--- src/rtl/riscv_pkg.sv ---
// Shared types and helpers for the load/store unit: funct3 encodings,
// FSM state and response error codes.
package riscv_pkg;

  localparam logic [2:0] F3_B  = 3'b000;
  localparam logic [2:0] F3_H  = 3'b001;
  localparam logic [2:0] F3_W  = 3'b010;
  localparam logic [2:0] F3_BU = 3'b100;
  localparam logic [2:0] F3_HU = 3'b101;

  typedef enum logic [1:0] {
    IDLE,
    ISSUE,
    DONE
  } lsu_state_t;

  typedef enum logic [1:0] {
    ERR_NONE     = 2'b00,
    ERR_MISALIGN = 2'b01,
    ERR_TIMEOUT  = 2'b10,
    ERR_ILLEGAL  = 2'b11
  } lsu_err_t;

  // Stores only exist in byte/half/word flavours; loads add the unsigned forms.
  function automatic logic f3_legal(input logic we, input logic [2:0] f3);
    if (we) return f3 inside {F3_B, F3_H, F3_W};
    return f3 inside {F3_B, F3_H, F3_W, F3_BU, F3_HU};
  endfunction

  // Natural alignment check on the access size held in funct3[1:0].
  function automatic logic misaligned(input logic [2:0] f3, input logic [1:0] off);
    case (f3[1:0])
      2'b01:   return off[0];
      2'b10:   return off != 2'b00;
      default: return 1'b0;
    endcase
  endfunction

endpackage

--- src/rtl/lsu_align.sv ---
// Byte-lane steering: store byte enables and lane-replicated write data,
// plus extraction and sign/zero extension of load data.
module lsu_align
  import riscv_pkg::*;
(
  input  logic [2:0]  funct3,
  input  logic [1:0]  off,
  input  logic [31:0] wdata,
  input  logic [31:0] rdata,
  output logic [3:0]  be,
  output logic [31:0] wdata_rep,
  output logic [31:0] rdata_ext
);

  logic [31:0] shifted;

  // Store side: enables shifted to the addressed lane, data copied to every lane.
  always_comb begin
    be        = 4'b1111;
    wdata_rep = wdata;
    case (funct3[1:0])
      2'b00: begin
        be        = 4'b0001 << off;
        wdata_rep = {4{wdata[7:0]}};
      end
      2'b01: begin
        be        = 4'b0011 << off;
        wdata_rep = {2{wdata[15:0]}};
      end
      default: begin
        be        = 4'b1111;
        wdata_rep = wdata;
      end
    endcase
  end

  // Load side: bring the addressed lane down to bit 0, then extend.
  always_comb begin
    shifted = rdata >> {off, 3'b000};
    case (funct3)
      F3_B:    rdata_ext = {{24{shifted[7]}}, shifted[7:0]};
      F3_BU:   rdata_ext = {24'h0, shifted[7:0]};
      F3_H:    rdata_ext = {{16{shifted[15]}}, shifted[15:0]};
      F3_HU:   rdata_ext = {16'h0, shifted[15:0]};
      default: rdata_ext = shifted;
    endcase
  end

endmodule

--- src/rtl/load_store_unit.sv ---
// Load/store unit: captures a CPU memory op, runs one valid/ready bus
// transfer with a timeout, and reports completion with an error code.
module load_store_unit
  import riscv_pkg::*;
#(
  parameter int unsigned TIMEOUT = 16
) (
  input  logic        clk,
  input  logic        rst,
  input  logic        req_valid,
  input  logic        req_we,
  input  logic [2:0]  req_funct3,
  input  logic [31:0] req_addr,
  input  logic [31:0] req_wdata,
  output logic        stall,
  output logic        resp_done,
  output logic [31:0] load_data,
  output logic [1:0]  err_code,
  output logic        mem_req,
  output logic        mem_we,
  output logic [31:0] mem_addr,
  output logic [31:0] mem_wdata,
  output logic [3:0]  mem_be,
  input  logic        mem_ready,
  input  logic [31:0] mem_rdata
);

  localparam int unsigned CNT_W = $clog2(TIMEOUT + 1);
  localparam logic [CNT_W-1:0] CNT_LAST = CNT_W'(TIMEOUT - 1);

  lsu_state_t       state;
  logic [CNT_W-1:0] cnt;
  logic [2:0]       cap_f3;
  logic [1:0]       cap_off;

  logic [2:0]       al_f3;
  logic [1:0]       al_off;
  logic [3:0]       al_be;
  logic [31:0]      al_wdata;
  logic [31:0]      al_ext;

  // One aligner serves both phases: request fields while idle (store
  // formatting), captured fields during the bus cycle (load extension).
  always_comb begin
    al_f3  = cap_f3;
    al_off = cap_off;
    if (state == IDLE) begin
      al_f3  = req_funct3;
      al_off = req_addr[1:0];
    end
  end

  lsu_align u_align (
    .funct3    (al_f3),
    .off       (al_off),
    .wdata     (req_wdata),
    .rdata     (mem_rdata),
    .be        (al_be),
    .wdata_rep (al_wdata),
    .rdata_ext (al_ext)
  );

  // CPU must hold until the op reaches its completion cycle.
  always_comb begin
    stall = req_valid & (state != DONE);
  end

  // Access FSM with capture registers, timeout counter and registered outputs.
  always_ff @(posedge clk or posedge rst) begin
    if (rst) begin
      state     <= IDLE;
      cnt       <= '0;
      cap_f3    <= '0;
      cap_off   <= '0;
      resp_done <= 1'b0;
      load_data <= '0;
      err_code  <= ERR_NONE;
      mem_req   <= 1'b0;
      mem_we    <= 1'b0;
      mem_addr  <= '0;
      mem_wdata <= '0;
      mem_be    <= '0;
    end else begin
      case (state)
        IDLE: begin
          if (req_valid) begin
            cap_f3    <= req_funct3;
            cap_off   <= req_addr[1:0];
            mem_we    <= req_we;
            mem_addr  <= {req_addr[31:2], 2'b00};
            mem_wdata <= al_wdata;
            mem_be    <= req_we ? al_be : 4'b1111;
            if (!f3_legal(req_we, req_funct3)) begin
              state     <= DONE;
              resp_done <= 1'b1;
              err_code  <= ERR_ILLEGAL;
            end else if (misaligned(req_funct3, req_addr[1:0])) begin
              state     <= DONE;
              resp_done <= 1'b1;
              err_code  <= ERR_MISALIGN;
            end else begin
              state   <= ISSUE;
              mem_req <= 1'b1;
              cnt     <= '0;
            end
          end
        end
        ISSUE: begin
          if (mem_ready) begin
            mem_req   <= 1'b0;
            state     <= DONE;
            resp_done <= 1'b1;
            err_code  <= ERR_NONE;
            if (!mem_we) load_data <= al_ext;
          end else if (cnt == CNT_LAST) begin
            mem_req   <= 1'b0;
            state     <= DONE;
            resp_done <= 1'b1;
            err_code  <= ERR_TIMEOUT;
          end else begin
            cnt <= cnt + 1'b1;
          end
        end
        DONE: begin
          resp_done <= 1'b0;
          state     <= IDLE;
        end
        default: begin
          state     <= IDLE;
          resp_done <= 1'b0;
          mem_req   <= 1'b0;
        end
      endcase
    end
  end

endmodule

--- config.mk ---
export PLATFORM = asap7
export DESIGN_NAME = load_store_unit
export DESIGN_NICKNAME = d
export VERILOG_FILES = /design/src/rtl/riscv_pkg.sv /design/src/rtl/lsu_align.sv /design/src/rtl/load_store_unit.sv
export SDC_FILE = /design/constraint.sdc
export NUM_CORES = 1
export LEC_CHECK = 0
export ABC_AREA = 0
export BUFFER_PORTS_ARGS = -buffer_cell BUFx3_ASAP7_75t_R
export CAP_MARGIN = 20
export CORE_MARGIN = 1
export CORE_UTILIZATION = 50
export CORNER = BC
export CTS_CLUSTER_SIZE = 30
export DETAILED_ROUTE_END_ITERATION = 10
export HOLD_SLACK_MARGIN = 10.0
export PLACE_DENSITY = 0.84
export SETUP_SLACK_MARGIN = 30.0
export SYNTH_ARGS = -nofsm -noshare
export SYNTH_HDL_FRONTEND = slang
export SYNTH_HIERARCHICAL = 1
export SYNTH_MINIMUM_KEEP_SIZE = 0
export SYNTH_SLANG_ARGS = --single-unit
--- constraint.sdc ---
# times in ps, capacitances in fF
create_clock -name clk -period 600 [get_ports clk]
set_input_delay 30 -clock clk [delete_from_list [all_inputs] [get_ports clk]]
set_output_delay 30 -clock clk [all_outputs]
set_load 0.5 [all_outputs]
==> results.yml, run 1 <==
yosys:
  synth_top_area_share_pct: 44.7
  yosys-top-cells-count: "INVx1, DFFASRHQNx1, OA21x2"
  synth_area_leaders: "DFFASRHQNx1, OA21x2, AO21x1"
  ys_warn_count: 33
  synth_async_sr_flop_share_pct: 100
  yosysSeqAreaShare_pct: 44.7
  netlist_area_um2: 97.4
  synth_top_area_cell: "DFFASRHQNx1"
  syn_inst: 736
  synth.distinct_cells: 34
  syn_area_per_cell_um2: 0.132
  synthFlopType: "DFFASRHQNx1"
  synthMostInstantiatedCell: "INVx1"
  ys_ff_latch: 115
grt:
  grt_pass1_vias: 8045
  grt_max_degree: 78
  grt_pass1_wl_mm: 3.90
  grt_use_total_pct: 12.2
  overflow: 0
clock_network:
  postCtsSetupBuffers: 0
  clock_latency_ps: 61
  cts.sink_count: 115
  cts_tree: "built"
  clock_path_buffers: 2
  cts_resized: 0
  clock-root-buffer: "BUFx4"
  cts_htree_levels: 4
  numCtsBuffers: 17
  cts.reportedPaths.clkPinSlew_ps: 12
setup_path:
  cp_cell_sequence: "NAND2x1, NAND2x1, OA21x2, INVx1, AOI211x1, AO221x2, OA21x2"
  crit_type: "flop to flop"
  slowest_delay_ps: 106
  r2r_slack_ps: 159
  worst_setup_path_end_kind: "flop"
  worst-path-max-fanout: 29
  crit_slowest_cell: "AOI211x1"
  startpoint_type: "flop"
  timing.critical_path.buf_inv: 1
  path_delay_family: "compound AO/OA/AOI/OAI gates"
  arrival_ps: 496
  worstPathRequired_ps: 655
status:
  status: "completed"
drt:
  ant_nets: 0
  drt_iter0_markers: 286
  first_pass_iters: 4
  avgViaCountPerCell: 6.39
  routed_wirelength_mm: 2.54
  vias: 8459
  drt-wirelength-per-cell_um: 1.92
  drc: 0
sta:
  finClkSkew_ps: 3.80
  min_period_over_period_pct: 73.5
  hold_viol_final: 0
  layout_min_cycle_time_ps: 441
  setup_viol: 0
  max_slew_margin_pct: 23.3
  rsz0062_at_grt: "false"
  final_max_slew_viol_count: 0
  clock.fmax_mhz: 2270
  fin_ws_ps: 159
  worst_pin_slew_ps: 245
  tns_ps: 0
placement:
  portBuffers: 207
  gp_congestion: 0.570
  dpl.hpwl_mm: 1.65
  place_ws_ps: 173
finish:
  nets: 1313
  antenna_cells: 0
  fin_util_pct: 71.6
  areaGrowthSynthToFinish_pct: 40.9
  drive_gt1_share_pct: 56.1
floorplan:
  start_util_pct: 50.8
  die-area_um2: 255
  fp.dieH_um: 16.0
  fp.dieW_um: 16.0
  rows: 51
  num_io_pins: 210
  core_area_um2: 192
power:
  vdd_drop_max_uv: 3290
  finalPower_uw: 1600
  power.density_mw_per_mm2: 11600
  p_leak_uw: 0.0776
hold_path:
  hold_path.class: "input pin to async pin"
flow_run:
  drv_cap: 0
## per-stage QoR
step / hold slack [ps] / cell area, um2 / cells
floorplan: 34.9 / 102 / 851
global placement: 36.9 / 118 / 1107
detailed placement: 38.8 / 118 / 1107
CTS: 10.0 / 137 / 1318
global route: 10.2 / 137 / 1324
finish: 8.04 / 137 / 1324
## path summary, 6_finish.rpt
check,start,to,depth (start not counted)
setup / recovery,state[1],load_data[25],7
hold / removal,rst,load_data[10],2
setup reg to reg,state[1],load_data[25],7
hold reg to reg,cnt[4],cnt[4],1
max in group asynchronous,rst,mem_wdata[2],3
min in group clk,mem_rdata[14],load_data[6],4
## area by class of cell
type / count / area, um2
Fill cell: 895 / 54.5
Clock inverter: 12 / 1.55
Tie cell: 117 / 5.12
Multi-Input combinational cell: 445 / 43.0
Tap cell: 102 / 2.97
Clock buffer: 20 / 4.07
Timing Repair Buffer: 394 / 31.8
Inverter: 119 / 5.26
Sequential cell: 115 / 43.6
## cell families (layout without fill, tap and decap cells)
family	count (synthesis)	count (layout)	share of synthesized area, %
AO/OA/AOI/OAI	235	235	25.0
flip-flops	115	115	44.7
other	2	117	0.0898
AND/OR/NAND/NOR	210	210	19.1
buffers and inverters	174	545	11.1
## registers in the layout, indices dropped and copies added (netlist names)
register and count:
resp_done 1, mem_we 1, mem_be 4, load_data 32
state 2, mem_addr 30, cap_off 2, err_code 2
mem_wdata 32, cnt 5, mem_req 1, cap_f3 3
## layer usage
| layer | share of wire, % | track usage [%] | wire [um] |
|---|---|---|---|
| M2 | 32 | 27.0 | 824 |
| M3 | 48 | 24.8 | 1220 |
| M4 | 12 | 3.46 | 313 |
| M5 | 7.1 | 4.91 | 180 |
| M6 | 0 | 0 | 0 |
| M7 | 0 | 0 | 0 |
## layout by cell type, fill, tap and decap left out, types with 3 or more instances in the layout
cell type and n:
BUFx3 209, BUFx2 185, INVx1 117, OA21x2 115, DFFASRHQNx1 115, TIEHIx1 115
AO21x1 82, AND2x2 67, OR2x2 67, NAND2x1 47, BUFx10 16, AO221x1 15
AND3x1 12, OR3x1 7, AOI21x1 6, INVx5 5, AO221x2 4, OR4x1 3
AOI22x1 3, INVx3 3, INVx4 3, BUFx12 3
## report_power, final
| group | internal (uW) | switching [uW] |
|---|---|---|
| Combinational | 451 | 293 |
| Clock | 204 | 142 |
| Sequential | 441 | 65.2 |
## repair_timing
item,in CTS,in global routing
hold endpoints to repair,87,6
endpoints found under the setup margin,0,0
hold buffers,179,6
(Power assumes the default switching activity.)
==> inputs of run 2 (changes only) <==
clock period = 420 ps   (was 600 ps; I/O delays follow)
==> results.yml, run 2 (synthesis results as in run 1) <==
status:
  status: "completed"
grt:
  grt_pass1_wl_mm: 4.23
  grt_max_degree: 78
  overflow: 0
  grt_use_total_pct: 13.4
  grt_pass1_vias: 8582
power:
  power.density_mw_per_mm2: 16400
  swShare_pct: 31.0
  combPwrFrac_pct: 46.7
  p_leak_uw: 0.0816
  seqPwrFrac_pct: 31.1
  p_int_uw: 1620
  vdd_drop_max_uv: 4600
  power_frac_clock_pct: 22.2
  p_switching_uw: 726
setup_path:
  worst_setup_path_end_kind: "flop"
  rr_endpoint: "load_data[22]"
  arrival_ps: 428
  worstReg2RegStart: "state[1]"
  worstRegToRegCells: 9
  worstPathRequired_ps: 476
  startpoint_type: "flop"
  worst-path-max-fanout: 26
  r2r_slack_ps: 47
  startpoint: "state[1]"
  crit_type: "flop to flop"
finish:
  top_regs: "load_data x32, mem_wdata x32, mem_addr x30"
  antenna_cells: 0
  nets: 1387
  drive_gt1_share_pct: 58.6
  final_common_cell: "BUFx2"
  areaGrowthSynthToFinish_pct: 46.8
  most-common-layout-cells: "BUFx2, BUFx3, INVx1"
sta:
  max_slew_margin_pct: 17.5
  finClkSkew_ps: 4.01
  layout_min_cycle_time_ps: 373
  min_period_over_period_pct: 88.7
  final_max_slew_viol_count: 0
  hold_viol_final: 0
  worst_pin_slew_ps: 264
  timing.hold.ws_ps: 11.4
  clock.fmax_mhz: 2680
  tns_ps: 0
  rsz0062_at_grt: "false"
  setup_viol: 0
floorplan:
  rows: 51
  fp.dieH_um: 16.0
  fp.dieW_um: 16.0
  num_io_pins: 210
  die-area_um2: 255
  core_area_um2: 192
  start_util_pct: 50.8
clock_network:
  cts.sink_count: 115
  clock_path_buffers: 2
  cts.reportedPaths.clkPinSlew_ps: 12
  cts_resized: 0
  clock-root-buffer: "BUFx4"
  clock_latency_ps: 61
  cts_htree_levels: 4
  cts_tree: "built"
  numCtsBuffers: 17
placement:
  dpl.hpwl_mm: 1.74
  portBuffers: 207
  gp_congestion: 0.574
drt:
  drt_iter0_markers: 219
  first_pass_iters: 4
  drc: 0
  ant_nets: 0
  avgViaCountPerCell: 6.50
  drt-wirelength-per-cell_um: 2.05
  routed_wirelength_mm: 2.87
  vias: 9090
hold_path:
  hold_path.class: "input pin to async pin"
flow_run:
  drv_cap: 0
==> run 2: timing repair <==
| action | CTS | global route |
|---|---|---|
| hold buffers | 230 | 24 |
| hold endpoints to repair | 156 | 24 |
| setup endpoints to repair | 0 | 0 |
| setup buffers | 0 | 0 |
==> run 2: per-stage QoR <==
stage	utilization [%]	instance area, um2	setup WS [ps]	instances	power, uW
after floorplan	-	102	146	851	1410
after global placement	61.9	119	68.0	1112	1700
after detailed placement	61.9	119	61.5	1112	1710
after CTS	73.6	141	57.1	1374	2320
after global routing	74.5	143	40.0	1398	2410
final	74.5	143	47.4	1398	2340
==> run 2: final cells by class <==
cell class	instances	area (um2)
repair buffers	468	37.4
clock buffers	24	4.78
well taps	102	2.97
inverters	119	5.26
fillers	844	48.8
clock inverters	8	0.933
flip-flops and latches	115	43.6
multi-input cells	445	43.0
tie cells	117	5.12
==> run 2: power groups by stage <==
stage                     logic [uW]  registers (uW)  clock network (uW)
after floorplan                  694             720                   0
after global placement           966             731                   0
after detailed placement         976             733                   0
after CTS                       1070             725                 523
after global routing            1140             736                 538
final                           1090             728                 521
==> run 2: worst max-delay path, stage by stage, from the launching register on <==
cell         delay, ps
DFFASRHQNx1         70
NAND2x1             52
OA21x2              51
INVx1               33
BUFx3               33
AOI211x1            23
AOI211x1            13
BUFx3               30
AO221x2             31
OA21x2              16
==> run 2: worst max-delay path by stage <==
stage / end / cells after the start
6_report: load_data[22] / 9
5_1_grt: load_data[25] / 9
4_1_cts: load_data[22] / 9
3_5_place_dp: load_data[22] / 9
3_3_place_gp: load_data[22] / 9
2_1_floorplan: load_data[22] / 12
==> run 2: layer usage <==
layer	GRT usage, %	part of all wire, %	up-vias	wire, um
M7	0	0	-	0
M6	0	0	0	0
M5	5.85	7.4	0	212
M4	3.23	11	200	302
M3	29.2	52	760	1480
M2	26.9	30	4784	872
M1	-	-	3346	-
==> inputs of run 3 (changes only) <==
CORE_ASPECT_RATIO = 0.7   (was default)
==> results.yml, run 3 (synthesis results as in run 1) <==
finish:
  fillCellCount: 885
  drive_gt1_share_pct: 58.7
  most-common-layout-cells: "BUFx2, BUFx3, INVx1"
  top_regs: "load_data x32, mem_wdata x32, mem_addr x30"
  areaGrowthSynthToFinish_pct: 46.0
  nets: 1390
  design_area_um2: 142
  final_common_cell: "BUFx2"
  antenna_cells: 0
  stdcell_count: 1383
sta:
  fin_ws_ps: 65.4
  final_max_slew_viol_count: 0
  setup_viol: 0
  min_period_over_period_pct: 84.4
  rsz0062_at_grt: "false"
  max_slew_margin_pct: 24.1
  clock.fmax_mhz: 2820
  tns_ps: 0
  finClkSkew_ps: 2.86
  worst_pin_slew_ps: 243
  layout_min_cycle_time_ps: 355
  hold_viol_final: 0
setup_path:
  cp_cell_sequence: "NAND2x1, NAND2x1, OA21x2, INVx1, AND3x1, AO221x2, OA21x2"
  worst_setup_path_end_kind: "flop"
  worst-path-max-fanout: 26
  worstPathRequired_ps: 466
  slowest_delay_ps: 72
  startpoint_type: "flop"
  arrival_ps: 401
  crit_type: "flop to flop"
  crit_slowest_cell: "DFFASRHQNx1"
  worstRegToRegCells: 7
drt:
  wl_m2_um: 846
  avgViaCountPerCell: 6.43
  drc: 0
  ant_nets: 0
  m4_length_um: 401
  m3_length_mm: 1.30
  drt_iter0_markers: 197
  vias: 8892
  first_pass_iters: 4
  drt-wirelength-per-cell_um: 1.93
  routed_wirelength_mm: 2.68
clock_network:
  clock-root-buffer: "BUFx4"
  cts_htree_levels: 4
  cts_tree: "built"
  cts.sink_count: 115
  clock_latency_ps: 60
  cts_resized: 0
  postCtsSetupBuffers: 0
  clock_path_buffers: 2
  cts.reportedPaths.clkPinSlew_ps: 11
  numCtsBuffers: 17
floorplan:
  core_area_um2: 189
  rows: 42
  start_util_pct: 51.7
  fp.dieH_um: 13.7
  die-area_um2: 256
  num_io_pins: 210
  fp.dieW_um: 18.7
power:
  p_leak_uw: 0.0815
  power.density_mw_per_mm2: 16200
  finalPower_uw: 2300
  vdd_drop_max_uv: 9090
placement:
  dp.cells: 1094
  dpl_cell_area_um2: 118
  place_ws_ps: 72.3
  dpl.hpwl_mm: 1.67
  gp_congestion: 0.550
  portBuffers: 207
grt:
  overflow: 0
  grt_pass1_vias: 8390
  grt_use_total_pct: 12.4
  grt_max_degree: 78
  grt_pass1_wl_mm: 4.03
status:
  status: "completed"
hold_path:
  holdPathStages: 5
  hold_path.class: "input pin to flop"
flow_run:
  drv_cap: 0
[run 3: cell count changes in the layout (fill, tap and decap cells not counted)]
cell / change
BUFx8: +1
INVx4: +1
CKINVDCx5p33: -1
BUFx12: -2
INVx3: +2
BUFx2: +2
[run 3: per-layer routing]
metal | global-route usage [%] | part of all wire, % | vias to the layer above
M7 | 0 | 0 | -
M6 | 0 | 0 | 0
M5 | 3.90 | 4.7 | 2
M4 | 4.73 | 15 | 141
M3 | 24.6 | 49 | 759
M2 | 27.6 | 32 | 4638
M1 | - | - | 3352
[run 3: what timing repair did]
item,in CTS,in global routing
setup endpoints to repair,0,0
hold buffers,226,31
hold endpoints to repair,154,31
[run 3: area by class of cell]
type / instances / area, um2 / share of cell area [%]
Multi-Input combinational cell: 445 / 43.0 / 30.2
Inverter: 119 / 5.26 / 3.70
Timing Repair Buffer: 471 / 37.6 / 26.4
Clock inverter: 10 / 0.846 / 0.595
Tap cell: 84 / 2.45 / 1.72
Sequential cell: 115 / 43.6 / 30.6
Tie cell: 117 / 5.12 / 3.60
Clock buffer: 22 / 4.42 / 3.11
[run 3: path summary, 6_finish.rpt]
path	from	endpoint	slack, ps
max in group asynchronous	rst	mem_addr[26]	294
hold reg to reg	cnt[4]	cnt[4]	39
setup reg to reg	state[0]	load_data[25]	65
min in group asynchronous	rst	mem_addr[25]	21
hold / removal	mem_rdata[0]	load_data[0]	12
setup / recovery	state[0]	load_data[25]	65
[run 3: power by group]
group          internal, uW  switching, uW
clock                   307            192
combinational           657            425
sequential              630           92.6
total                  1590            710
[run 3: critical path, delay by kind of cell, from the launching register on]
family                 cells  cell delay (ps)
AO/OA/AOI/OAI              3               91
buffers and inverters      1               56
flip-flops                 1               72
AND/OR/NAND/NOR            3              116
[run 3: per-stage QoR]
step / hold slack [ps] / util, %
5_1_grt: 10.1 / 75.4
2_1_floorplan: 25.9 / -
6_report: 12.3 / 75.4
3_5_place_dp: 36.6 / 62.7
4_1_cts: 7.28 / 74.2
3_3_place_gp: 36.5 / 62.7
